--- src/rtl/fp_pkg.sv ---
// Shared definitions for the sequential FP divider: FSM states,
// IEEE-754 binary32 constants and the bit positions inside fflags.
package fp_pkg;

  typedef enum logic [1:0] {
    S_IDLE  = 2'd0,
    S_ITER  = 2'd1,
    S_ROUND = 2'd2,
    S_DONE  = 2'd3
  } div_state_t;

  localparam logic [31:0] FP_CANON_NAN = 32'h7FC00000;
  localparam int          FP_BIAS      = 127;

  // Positions inside the {NV, DZ, OF, UF, NX} flag vector
  localparam int FLAG_NV = 4;
  localparam int FLAG_DZ = 3;
  localparam int FLAG_OF = 2;
  localparam int FLAG_UF = 1;
  localparam int FLAG_NX = 0;

endpackage

--- src/rtl/fp_div_round.sv ---
// Combinational normalise / round-to-nearest-even / pack stage of the
// divider. Takes the raw 26-bit quotient, a remainder-nonzero sticky
// indication, the biased exponent and the sign. Flag outputs exist only
// when FP_DIV_FLAGS_EN is defined; otherwise fflags is constant zero.
module fp_div_round
  import fp_pkg::*;
(
  input  logic              [25:0] q,
  input  logic                     rem_nz,
  input  logic signed       [9:0]  exp_in,
  input  logic                     sign,
  output logic              [31:0] result,
  output logic              [4:0]  fflags
);

  logic [22:0]        frac;
  logic [23:0]        sum;
  logic               g;
  logic               s;
  logic               inc;
  logic signed [9:0]  e;

  // Normalise on the quotient MSB, round, then saturate to inf or flush to zero
  always_comb begin
    frac   = '0;
    g      = 1'b0;
    s      = 1'b0;
    e      = exp_in;
    inc    = 1'b0;
    sum    = '0;
    result = '0;
    fflags = '0;
    if (q[25]) begin
      frac = q[24:2];
      g    = q[1];
      s    = q[0] | rem_nz;
    end else begin
      frac = q[23:1];
      g    = q[0];
      s    = rem_nz;
      e    = exp_in - 10'sd1;
    end
    inc = g & (s | frac[0]);
    sum = {1'b0, frac} + {23'd0, inc};
    if (sum[23]) begin
      e = e + 10'sd1;
    end
    if (e >= 10'sd255) begin
      result = {sign, 8'hFF, 23'd0};
`ifdef FP_DIV_FLAGS_EN
      fflags[FLAG_OF] = 1'b1;
      fflags[FLAG_NX] = 1'b1;
`endif
    end else if (e <= 10'sd0) begin
      result = {sign, 31'd0};
`ifdef FP_DIV_FLAGS_EN
      fflags[FLAG_UF] = 1'b1;
      fflags[FLAG_NX] = 1'b1;
`endif
    end else begin
      result = {sign, e[7:0], sum[22:0]};
`ifdef FP_DIV_FLAGS_EN
      fflags[FLAG_NX] = g | s;
`endif
    end
  end

endmodule

--- src/rtl/fp_div_seq.sv ---
// Sequential binary32 divider (fdiv.s) with start/busy/done handshake.
// Restoring division produces one quotient bit per cycle; special
// operands finish in a single cycle. Optional macro FP_DIV_FLAGS_EN
// enables exception flag generation; without it fflags reads zero.
module fp_div_seq
  import fp_pkg::*;
#(
  parameter int ITERS = 26
) (
  input  logic        clk,
  input  logic        rst_n,
  input  logic        start,
  input  logic        flush,
  input  logic [31:0] a,
  input  logic [31:0] b,
  output logic        busy,
  output logic        done,
  output logic [31:0] result,
  output logic [4:0]  fflags
);

  localparam logic [4:0] LAST_ITER = 5'(ITERS - 1);

  div_state_t         state;
  logic [4:0]         cnt;
  logic [25:0]        q;
  logic [24:0]        rem;
  logic [23:0]        mb;
  logic signed [9:0]  exp_q;
  logic               sign_q;

  logic               a_zero, a_inf, a_nan;
  logic               b_zero, b_inf, b_nan;
  logic               special;
  logic [31:0]        sp_res;
  logic [4:0]         sp_flags;
  logic signed [9:0]  exp_calc;
  logic               ge;
  logic [24:0]        rem_sel;
  logic [24:0]        rem_next;
  logic [31:0]        rnd_res;
  logic [4:0]         rnd_flags;

  // Subnormals count as zero: any zero exponent field is classified as zero
  assign a_zero = (a[30:23] == 8'h00);
  assign b_zero = (b[30:23] == 8'h00);
  assign a_inf  = (a[30:23] == 8'hFF) && (a[22:0] == 23'd0);
  assign b_inf  = (b[30:23] == 8'hFF) && (b[22:0] == 23'd0);
  assign a_nan  = (a[30:23] == 8'hFF) && (a[22:0] != 23'd0);
  assign b_nan  = (b[30:23] == 8'hFF) && (b[22:0] != 23'd0);

  assign exp_calc = {2'b00, a[30:23]} - {2'b00, b[30:23]} + 10'(FP_BIAS);

  // Resolve special operand combinations in priority order
  always_comb begin
    special  = 1'b1;
    sp_res   = '0;
    sp_flags = '0;
    if (a_nan || b_nan || (a_zero && b_zero) || (a_inf && b_inf)) begin
      sp_res = FP_CANON_NAN;
`ifdef FP_DIV_FLAGS_EN
      sp_flags[FLAG_NV] = (a_nan && !a[22]) || (b_nan && !b[22]) ||
                          (a_zero && b_zero) || (a_inf && b_inf);
`endif
    end else if (b_zero && !a_inf) begin
      sp_res = {a[31] ^ b[31], 8'hFF, 23'd0};
`ifdef FP_DIV_FLAGS_EN
      sp_flags[FLAG_DZ] = 1'b1;
`endif
    end else if (a_inf) begin
      sp_res = {a[31] ^ b[31], 8'hFF, 23'd0};
    end else if (a_zero || b_inf) begin
      sp_res = {a[31] ^ b[31], 31'd0};
    end else begin
      special = 1'b0;
    end
  end

  // One restoring-division step: subtract when possible, then shift left
  always_comb begin
    ge       = (rem >= {1'b0, mb});
    rem_sel  = ge ? (rem - {1'b0, mb}) : rem;
    rem_next = rem_sel << 1;
  end

  fp_div_round u_round (
    .q      (q),
    .rem_nz (rem != 25'd0),
    .exp_in (exp_q),
    .sign   (sign_q),
    .result (rnd_res),
    .fflags (rnd_flags)
  );

  // Control FSM with registered handshake outputs; flush aborts from any state
  always_ff @(posedge clk or negedge rst_n) begin
    if (!rst_n) begin
      state  <= S_IDLE;
      cnt    <= '0;
      q      <= '0;
      rem    <= '0;
      mb     <= '0;
      exp_q  <= '0;
      sign_q <= 1'b0;
      busy   <= 1'b0;
      done   <= 1'b0;
      result <= '0;
      fflags <= '0;
    end else if (flush) begin
      state <= S_IDLE;
      busy  <= 1'b0;
      done  <= 1'b0;
    end else begin
      case (state)
        S_IDLE: begin
          if (start) begin
            busy   <= 1'b1;
            sign_q <= a[31] ^ b[31];
            if (special) begin
              result <= sp_res;
              fflags <= sp_flags;
              done   <= 1'b1;
              state  <= S_DONE;
            end else begin
              rem   <= {2'b01, a[22:0]};
              mb    <= {1'b1, b[22:0]};
              exp_q <= exp_calc;
              q     <= '0;
              cnt   <= '0;
              state <= S_ITER;
            end
          end
        end
        S_ITER: begin
          q   <= {q[24:0], ge};
          rem <= rem_next;
          cnt <= cnt + 5'd1;
          if (cnt == LAST_ITER) begin
            state <= S_ROUND;
          end
        end
        S_ROUND: begin
          result <= rnd_res;
          fflags <= rnd_flags;
          done   <= 1'b1;
          state  <= S_DONE;
        end
        S_DONE: begin
          done  <= 1'b0;
          busy  <= 1'b0;
          state <= S_IDLE;
        end
        default: state <= S_IDLE;
      endcase
    end
  end

endmodule

--- config.mk ---
export PLATFORM = ihp-sg13g2
export DESIGN_NAME = fp_div_seq
export DESIGN_NICKNAME = d
export VERILOG_FILES = /design/src/rtl/fp_pkg.sv /design/src/rtl/fp_div_round.sv /design/src/rtl/fp_div_seq.sv
export SDC_FILE = /design/constraint.sdc
export NUM_CORES = 1
export LEC_CHECK = 0
export BUFFER_PORTS_ARGS = -buffer_cell sg13g2_buf_2
export CORE_MARGIN = 22
export CORE_UTILIZATION = 30
export CTS_CLUSTER_DIAMETER = 200
export DETAILED_ROUTE_END_ITERATION = 10
export MAX_ROUTING_LAYER = Metal4
export PLACE_DENSITY_LB_ADDON = 0.12
export SYNTH_ARGS = -nofsm -noshare
export SYNTH_HDL_FRONTEND = slang
export SYNTH_SLANG_ARGS = --single-unit
--- constraint.sdc ---
create_clock -name clk -period 1.85 [get_ports clk]
set_clock_uncertainty 0.05 [all_clocks]
set_input_delay 0.0925 -clock clk [delete_from_list [all_inputs] [get_ports clk]]
set_output_delay 0.0925 -clock clk [all_outputs]
set_load 0.01 [all_outputs]
==> impl_results.md, run 1 <==
- Status: finished with violations
- Failing checks: fanout limit, setup timing
- Reg clk slew, reported paths: 30 ps
- Vias: 8918
- Post-Layout Inst Area: 20900 sq um
- Req. time, crit path: 2020 ps
- Startpoint Class: register
- Initial Util: 30.4%
- Cell Area, Synth: 15800 sq um
- Slowest cell on the critical path: a221oi_1
- Pre-CTS setup slack: -138 ps
- Fraction of layout cells with a size suffix above 1: 15.6%
- Vias per inst: 5.95
- Tapcells: 0
- Row cnt: 60
- Crit path cell chain: nor2b_2 > a221oi_1 > a221oi_1 > buf_2 > buf_8 > nor2b_2 > o21ai_1 > a22oi_1 > nand3_1 > buf_4 > a21o_1 > buf_8 > a221oi_1 > nand4_1
- Iter 0 DRT Violations: 426
- Routed wire length: 41.0 mm
- DR DRC count: 0
- Top cell by count, worst path: a221oi_1
- CP top delay family: compound AO/OA/AOI/OAI gates
- Post-Syn Instances: 1091
- Hold WC Path Type: input pin to register
- R2R cell count: 14
- First-pass GRT wire length: 62.4 mm
- ANT cells: 0
- Peak supply drop: 12.9 mV
- Final Setup Violations: 53
- Dpl hpwl: 32.5 mm
- Hold Crit Start: a[25]
- Crit Reg-Reg Startpoint: mb[0]
- Pre-Repair DR Iteration Count: 4
- Register-to-register setup slack: -150 ps
- Number of fillers in the final layout: 3367
- Port bufs: 101
- Clk sink count: 127
- Max Root-Sink Buffers: 3
- Overflow after GRT: 0
- Initial antenna violation count: 0
- Max_cap viols: 0
- Routed wire per std cell: 27.3 microns
- CP peak stage delay: 190 ps
- Synth cell types: 34
- Area of the multi-input gates: 8330 sq um
- Post-Syn Area per Cell: 14.5 sq um
- Endpoint class of the critical path: register
- Clock buffer count from CTS: 49
- Placed Cells incl. Taps: 1358
- Area delta synth->final: 32.6%
- Die Wd: 273 microns
- Total global-route track usage: 10.1%
- Sequential share of the synthesized area: 39.4%
- RSZ-0062 raised after global routing: yes
- Post-DP Area: 17900 sq um
- Hold depth: 4
- Ports: 107
- Fmax: 499 MHz
- Fin cells: 1499
- Synth warn: 1
- Number of global-route vias before repair: 9388
- Total Nets Final: 1568
- CP Data Arrival Time: 2170 ps
- Clock Latency Late Sink: 370 ps
- Clock Root Buffer: buf_8
- Pwr Density: 687 nW/um^2
- Register area: 6230 sq um
- Fin. Hold Viols: 0
- H-tree lvl count: 5
- Setup CP Type: register to register
- Placeable Area: 51900 sq um
- Worst-Margin Slew: 332 ps
- CP Buf/Inv Count: 4
- Die H: 273 microns
- Yosys reg bits: 127
- Worst Hold Path EP: exp_q[2]
- Die ar.: 74800 sq um
- Final worst-path cycle share: 108%
- Leakage: 2050 nW
- Tmin final: 2000 ps
- CTS tree: built
- Worst setup margin: -154 ps
- Rel. slew slack: 86.8%
- CP Max Fanout: 5
- Largest net degree at the start of global routing: 17
- Antenna viol nets, final: 0
- Slew Viols, Final: 0
- Reg2reg end: rem[22]
- Max-fanout violation count: 1
- Core Util, Final: 40.3%
- GP Congestion: 0.616
[routing by layer]
metal / vias up / global-route usage, % / routed length [microns]
Metal5: - / - / 0
Metal4: 0 / 0.175 / 1030
Metal3: 135 / 12.2 / 19000
Metal2: 4066 / 17.3 / 21000
Metal1: 4717 / - / -
[cells in the mapped netlist (all sizes together)]
cell / n / area share [%]
a21o: 13 / 1.0
a21oi: 57 / 3.3
a221oi: 30 / 2.8
a22oi: 60 / 4.1
and2: 15 / 0.86
and3: 12 / 0.97
and4: 9 / 0.83
buf: 112 / 6.3
dfrbpq: 127 / 39
inv: 71 / 2.4
mux2: 40 / 4.6
mux4: 1 / 0.24
nand2: 87 / 4.0
nand2b: 42 / 2.4
nand3: 31 / 1.8
nand3b: 3 / 0.24
nand4: 25 / 1.7
nor2: 68 / 3.1
nor2b: 33 / 1.9
nor3: 32 / 1.8
nor4: 27 / 1.9
o21ai: 101 / 5.8
or2: 7 / 0.40
or3: 5 / 0.40
or4: 6 / 0.55
tielo: 1 / 0.046
xnor2: 63 / 5.8
xor2: 13 / 1.2
[worst min-delay path, delay by kind of cell]
| family | cells | cell delay [ps] |
|---|---|---|
| buffers and inverters | 1 | 80 |
| XOR/XNOR | 2 | 190 |
| AO/OA/AOI/OAI | 1 | 60 |
[what timing repair did]
| item | 4_1_cts | 5_1_grt |
|---|---|---|
| endpoints found under the setup margin | 56 | 73 |
| pin swaps | 31 | 45 |
| resized for setup | 33 | 22 |
| hold buffers | 56 | 0 |
| setup buffers | 37 | 7 |
| hold endpoints to repair | 55 | 0 |
[flip-flops by register name (all words and copies together), names as in the netlist]
register  flops
busy          1
cnt           5
done          1
exp_q        10
mb           24
q            26
rem          25
result       32
sign_q        1
state         2
[worst max path at each step]
stage | start | end | slack, ps | cells after the start
floorplan | rem[2] | rem[1] | -6 | 15
global placement | mb[11] | rem[14] | -150 | 14
detailed placement | q[25] | result[1] | -140 | 14
CTS | mb[0] | rem[4] | -110 | 13
global route | mb[0] | rem[6] | -300 | 13
finish | mb[0] | rem[22] | -150 | 14
[logic make-up after synthesis]
| group | after synthesis | share of synthesized area, % |
|---|---|---|
| simple gates | 402 | 23.0 |
| compound gates | 261 | 17.0 |
| buf+inv | 183 | 8.70 |
| flops | 127 | 39.4 |
| xor+xnor | 76 | 6.99 |
| mux | 41 | 4.84 |
| other cells | 1 | 0.0460 |
[placed cells by master (no fill, tap or decap), types with 45 or more instances in the layout]
master / n
inv_1: 70
xnor2_1: 63
a22oi_1: 60
buf_8: 45
dfrbpq_1: 123
o21ai_1: 101
a21oi_1: 49
buf_2: 130
nand2_1: 83
buf_1: 260
nor2_1: 66
dlygate4sd3_1: 55
[stage by stage]
stage          power, W  hold slack, ps  setup TNS, ps
4_1_cts          0.0143           0.745          -2070
6_report         0.0144            25.8          -3050
3_5_place_dp     0.0102             216          -4650
2_1_floorplan   0.00856            98.4          -24.7
3_3_place_gp     0.0103             214          -5310
5_1_grt          0.0152            19.9         -11880
[power by group]
part           internal [W]  switching (W)
Clock               0.00256        0.00108
Combinational       0.00267        0.00288
Sequential          0.00475       0.000424
Total               0.00999        0.00439
[cell type report]
class | instances | share of cell area [%]
multi-input cells | 780 | 39.8
flip-flops and latches | 127 | 29.8
repair buffers | 466 | 21.2
clock buffers | 49 | 7.19
inverters | 71 | 1.86
tie cells | 5 | 0.173
clock inverters | 1 | 0.0260
No activity file was read; power rests on OpenSTA's default activity.
==> run 2, diff against run 1 <==
- CORE_MARGIN: 22 -> default
- CTS_BUF_LIST: default -> sg13g2_buf_16
- RECOVER_POWER: default -> 25
==> impl_results.md, run 2 (synthesized netlist as in run 1, its figures left out) <==
- Max-fanout violation count: 1 (unchanged)
- Vias per inst: 6.04 (+1.5%)
- Max Root-Sink Buffers: 3 (unchanged)
- Worst-Margin Slew: 392 ps (+60.4 ps)
- Port bufs: 101 (unchanged)
- Area delta synth->final: 34.9%
- Vias: 8916 (-0.022%)
- Tot Pwr: 0.0158 W (+10%)
- Startpoint Class: register
- First-pass GRT wire length: 62.1 mm (-0.44%)
- Pre-CTS setup slack: -212 ps (-74.0 ps)
- Setup CP Type: register to register
- Hold Crit Start: a[9]
- Req. time, crit path: 1960 ps (-60 ps)
- Hold depth: 3 (-1)
- CP top delay family: simple AND/OR/NAND/NOR gates
- Ports: 107 (unchanged)
- Dpl hpwl: 31.8 mm (-2.1%)
- Fraction of layout cells with a size suffix above 1: 14.6% (-1.1 points)
- DR DRC count: 0 (unchanged)
- Slew Viols, Final: 0 (unchanged)
- RSZ-0062 raised after global routing: yes
- Slowest cell on the critical path: dfrbpq_2
- Max_cap viols: 0 (unchanged)
- Tmin final: 1990 ps (-12.9 ps)
- H-tree lvl count: 5 (unchanged)
- CTS tree: built
- Overflow after GRT: 0 (unchanged)
- Worst Hold Path EP: rem[9]
- Endpoint class of the critical path: register
- Crit path cell chain: buf_1 > nand2b_1 > nand4_1 > nor4_2 > nand3b_1 > a21o_1 > a22oi_1 > nand3_1 > buf_4 > a21o_2 > buf_4 > buf_8 > or4_1 > nand3_1
- Hold WC Path Type: input pin to register
- Placeable Area: 51900 sq um (unchanged)
- CP Data Arrival Time: 2100 ps (-70 ps)
- CP Buf/Inv Count: 4 (unchanged)
- Final worst-path cycle share: 108% (-0.70 points)
- Reg2reg end: rem[12]
- Metal3 routed WL: 18.8 mm (-1.1%)
- Fmax: 502 MHz (+0.65%)
- R2R cell count: 14 (unchanged)
- Routed wire per std cell: 27.4 microns (+0.36%)
- Clock Root Buffer: buf_16
- CP Max Fanout: 6 (+1)
- Metal4 wire len: 905 microns (-12%)
- Die Wd: 264 microns (-3.3%)
- ANT cells: 0 (unchanged)
- Core Util, Final: 41.0% (+0.71 points)
- Max reg flops: 32 (unchanged)
- Biggest regs: result x32, q x26, rem x25
- Reg with most FFs: result
- Worst setup margin: -141 ps (+12.9 ps)
- Routed wire length: 40.5 mm (-1.1%)
- Pwr Density: 743 nW/um^2 (+8.1%)
- Row cnt: 60 (unchanged)
- Die H: 264 microns (-3.3%)
- Status: finished with violations
- Fin cells: 1477 (-1.5%)
- CP peak stage delay: 180 ps (about the same)
- Reg clk slew, reported paths: 20 ps (about the same)
- Leakage: 2050 nW (+0.19%)
- Iter 0 DRT Violations: 433 (+1.6%)
- Number of fillers in the final layout: 3278 (-2.6%)
- Commonest non-fill, non-tap cell in the layout: buf_1
- Peak supply drop: 18.4 mV (+42%)
- Pre-Repair DR Iteration Count: 4 (unchanged)
- Register-to-register setup slack: -140 ps (about the same)
- Wl on Metal2: 20.9 mm (-0.61%)
- Clk sink count: 127 (unchanged)
- Total global-route track usage: 10.6% (+0.49 points)
- Total Nets Final: 1546 (-1.4%)
- Antenna viol nets, final: 0 (unchanged)
- Number of global-route vias before repair: 9550 (+1.7%)
- Die ar.: 69900 sq um (-6.5%)
- Commonest non-fill, non-tap cells in the layout: buf_1, dfrbpq_1, buf_2, o21ai_1, nand2_1
- GP Congestion: 0.608 (-1.4%)
- Fin. Hold Viols: 0 (unchanged)
- Initial antenna violation count: 0 (unchanged)
- Largest net degree at the start of global routing: 17 (unchanged)
- Clock buffer count from CTS: 49 (unchanged)
- Failing checks: fanout limit, setup timing
- Initial Util: 30.4% (unchanged)
- Clock Latency Late Sink: 290 ps (-80 ps)
- Final Setup Violations: 56 (+5.7%)
- Tapcells: 0 (unchanged)
- Crit Reg-Reg Startpoint: mb[9]
- Rel. slew slack: 84.4% (-2.4 points)
- Setup tns final: -4790 ps (-1740 ps)
- Placed Cells incl. Taps: 1363 (+0.37%)
[run 2: worst reg2reg max path, stage delays in order, from the launching register on]
cell,delay (ps)
dfrbpq_2,180
buf_1,60
nand2b_1,50
nand4_1,180
nor4_2,170
nand3b_1,160
a21o_1,160
a22oi_1,110
nand3_1,120
buf_4,110
a21o_2,140
buf_4,90
buf_8,80
or4_1,150
nand3_1,50
[run 2: routing by layer]
layer | up-vias | share of wire (%) | global-route usage, %
Metal5 | - | 0 | -
Metal2 | 4091 | 51 | 18.2
Metal3 | 154 | 46 | 12.9
Metal4 | 0 | 2.2 | 0
Metal1 | 4671 | - | -
[run 2: what timing repair did]
item,in CTS,in global routing
hold buffers,44,0
setup buffers,17,10
endpoints found under the setup margin,55,56
hold endpoints to repair,46,0
gates resized for setup,25,23
pin swaps,28,37
[run 2: final cells by class]
class,count,area (sq um),share of cell area [%]
Timing Repair Buffer,444,4120,19.3
Clock buffer,49,2220,10.4
Sequential cell,127,6230,29.2
Clock inverter,1,5.44,0.0256
Inverter,71,388,1.82
Multi-Input combinational cell,780,8300,39.0
Tie cell,5,36.3,0.170
[run 2: where the power goes]
part,switching (W),internal [W],total [W]
Sequential,0.000409,0.00476,0.00517
Clock,0.00131,0.00383,0.00514
Combinational,0.00292,0.00260,0.00551
[run 2: worst max-delay path by stage]
stage / from / endpoint / slack, ps / cells after the start
floorplan: rem[2] / rem[1] / -6 / 15
global placement: q[25] / result[15] / -220 / 12
detailed placement: q[25] / result[15] / -210 / 12
CTS: q[25] / result[15] / -110 / 12
global route: mb[9] / rem[22] / -300 / 13
finish: mb[9] / rem[12] / -140 / 14
[run 2: through the flow]
stage | hold slack, ps | area [sq um]
after floorplan | 98.4 | 15800
after global placement | 219 | 17900
after detailed placement | 216 | 17900
after CTS | 6.13 | 21100
after global routing | 13.7 | 21300
final | 28.6 | 21300
==> run 3, diff against run 2 <==
- CORE_MARGIN: default -> 30
- CORE_UTILIZATION: 30 -> 54
==> impl_results.md, run 3 (synthesized netlist as in run 1, its figures left out) <==
- Hold slack: 41.2 ps (+12.6 ps)
- Die ar.: 53400 sq um (-24%)
- Commonest non-fill, non-tap cells in the layout: buf_1, dfrbpq_1, o21ai_1, buf_2, nand2_1
- Reg with most FFs: result
- Failing checks: fanout limit, setup timing
- Pre-CTS setup slack: -179 ps (+33.2 ps)
- Metal4 wire len: 2.22 mm (+150%)
- Hold WC Path Type: input pin to register
- Initial Util: 54.5% (+24 points)
- Tapcells: 0 (unchanged)
- Area delta synth->final: 33.2%
- H-tree lvl count: 5 (unchanged)
- Worst setup margin: -129 ps (+11.8 ps)
- ANT cells: 0 (unchanged)
- Clock Root Buffer: buf_16
- Register area: 6230 sq um (about the same)
- Peak supply drop: 11.1 mV (-39%)
- Max_cap viols: 0 (unchanged)
- Row cnt: 45 (-25%)
- Req. time, crit path: 1960 ps (about the same)
- Max reg flops: 32 (unchanged)
- Worst-Margin Slew: 410 ps (+17.8 ps)
- First-pass GRT wire length: 59.7 mm (-3.9%)
- Pwr Density: 741 nW/um^2 (-0.24%)
- Slew Viols, Final: 0 (unchanged)
- Wl on Metal2: 19.7 mm (-5.8%)
- Core Util, Final: 72.6% (+32 points)
- Reg clk slew, reported paths: 20 ps (about the same)
- Commonest non-fill, non-tap cell in the layout: buf_1
- Iter 0 DRT Violations: 556 (+28%)
- Antenna viol nets, final: 0 (unchanged)
- Clock Latency Late Sink: 290 ps (about the same)
- Status: finished with violations
- Placeable Area: 29000 sq um (-44%)
- Overflow after GRT: 0 (unchanged)
- Dpl hpwl: 28.6 mm (-10%)
- Setup CP Type: register to register
- CTS tree: built
- Die H: 231 microns (-13%)
- Vias per inst: 6.23 (+3.3%)
- Post-DP Area: 17700 sq um (-1.4%)
- RSZ-0062 raised after global routing: yes
- Biggest regs: result x32, q x26, rem x25
- Total global-route track usage: 13.0% (+2.5 points)
- Tot Pwr: 0.0156 W (-1.5%)
- Die Wd: 231 microns (-13%)
- Tmin final: 1980 ps (-11.8 ps)
- Number of global-route vias before repair: 9017 (-5.6%)
- Number of fillers in the final layout: 1296 (-60%)
- Largest net degree at the start of global routing: 17 (unchanged)
- Fmax: 505 MHz (+0.60%)
- Fin. Hold Viols: 0 (unchanged)
- Clk sink count: 127 (unchanged)
- Startpoint Class: register
- Area of the multi-input gates: 8300 sq um (about the same)
- Initial antenna violation count: 0 (unchanged)
- Max Root-Sink Buffers: 3 (unchanged)
- Final Setup Violations: 54 (-3.6%)
- Fraction of layout cells with a size suffix above 1: 12.3% (-2.2 points)
- Pre-Repair DR Iteration Count: 4 (unchanged)
- Ports: 107 (unchanged)
- Port bufs: 101 (unchanged)
- CP Data Arrival Time: 2080 ps (-20 ps)
- GP Congestion: 0.657 (+8.1%)
- DR DRC count: 0 (unchanged)
- Metal3 routed WL: 16.5 mm (-12%)
- Max-fanout violation count: 1 (unchanged)
- Routed wire per std cell: 26.6 microns (-3.2%)
- Vias: 8995 (+0.89%)
- Total Nets Final: 1512 (-2.2%)
- Endpoint class of the critical path: register
- Rel. slew slack: 83.6% (-0.71 points)
- Post-Layout Inst Area: 21000 sq um (-1.2%)
- CP Max Fanout: 5 (-1)
- Final worst-path cycle share: 107% (-0.64 points)
- Routed wire length: 38.3 mm (-5.4%)
- Leakage: 673 nW (-67%)
- Clock buffer count from CTS: 49 (unchanged)
[run 3: changes by cell type in the layout (fill, tap and decap cells not counted), sizes merged]
cell | before | now
dlygate4sd3 | 44 | 48
buf | 449 | 411
[run 3: worst max-delay path: stages (launching register included)]
cell and delay [ps]:
dfrbpq_1 170, nor2b_2 90, a221oi_1 180, a221oi_1 180, buf_2 130, nor2b_2 100
o21ai_1 80, a22oi_1 100, nand3_1 120, buf_4 120, a21o_2 170, buf_1 80
a221oi_1 170, nand4_1 110
[run 3: path summary, 6_finish.rpt]
check	start	endpoint	slack (ps)	depth (start not counted)
setup / recovery	mb[0]	rem[22]	-130	13
min in group asynchronous	rst_n	mb[3]	390	2
setup reg to reg	mb[0]	rem[22]	-130	13
max in group asynchronous	rst_n	mb[20]	560	5
hold / removal	b[31]	sign_q	40	3
hold reg to reg	result[10]	result[10]	220	2
[run 3: layer usage]
metal	up-vias	global-route usage, %	part of all wire, %
Metal1	4613	-	-
Metal2	4077	23.4	51
Metal3	305	14.6	43
Metal4	0	0.613	5.8
Metal5	-	-	0
[run 3: metrics by stage]
step / setup TNS (ps) / instances
after CTS: -1500 / 1438
after global routing: -10620 / 1443
after detailed placement: -5750 / 1328
after floorplan: -24.7 / 1095
final: -3380 / 1443
after global placement: -4180 / 1328
[run 3: what timing repair did]
action	in CTS	in global routing
hold buffers	47	1
pin swaps	26	52
setup buffers	13	5
endpoints found under the setup margin	56	56
gates resized for setup	20	30
hold endpoints to repair	52	1
[run 3: cell type report]
cell class | count | area share, %
repair buffers | 410 | 18.3
flip-flops and latches | 127 | 29.6
inverters | 71 | 1.85
tie cells | 5 | 0.173
clock buffers | 49 | 10.6
multi-input cells | 780 | 39.5
clock inverters | 1 | 0.0259
[run 3: report_power, final]
part	internal (W)	total [W]	switching (W)
Sequential	0.00476	0.00517	0.000417
Combinational	0.00245	0.00532	0.00288
Clock	0.00383	0.00509	0.00126
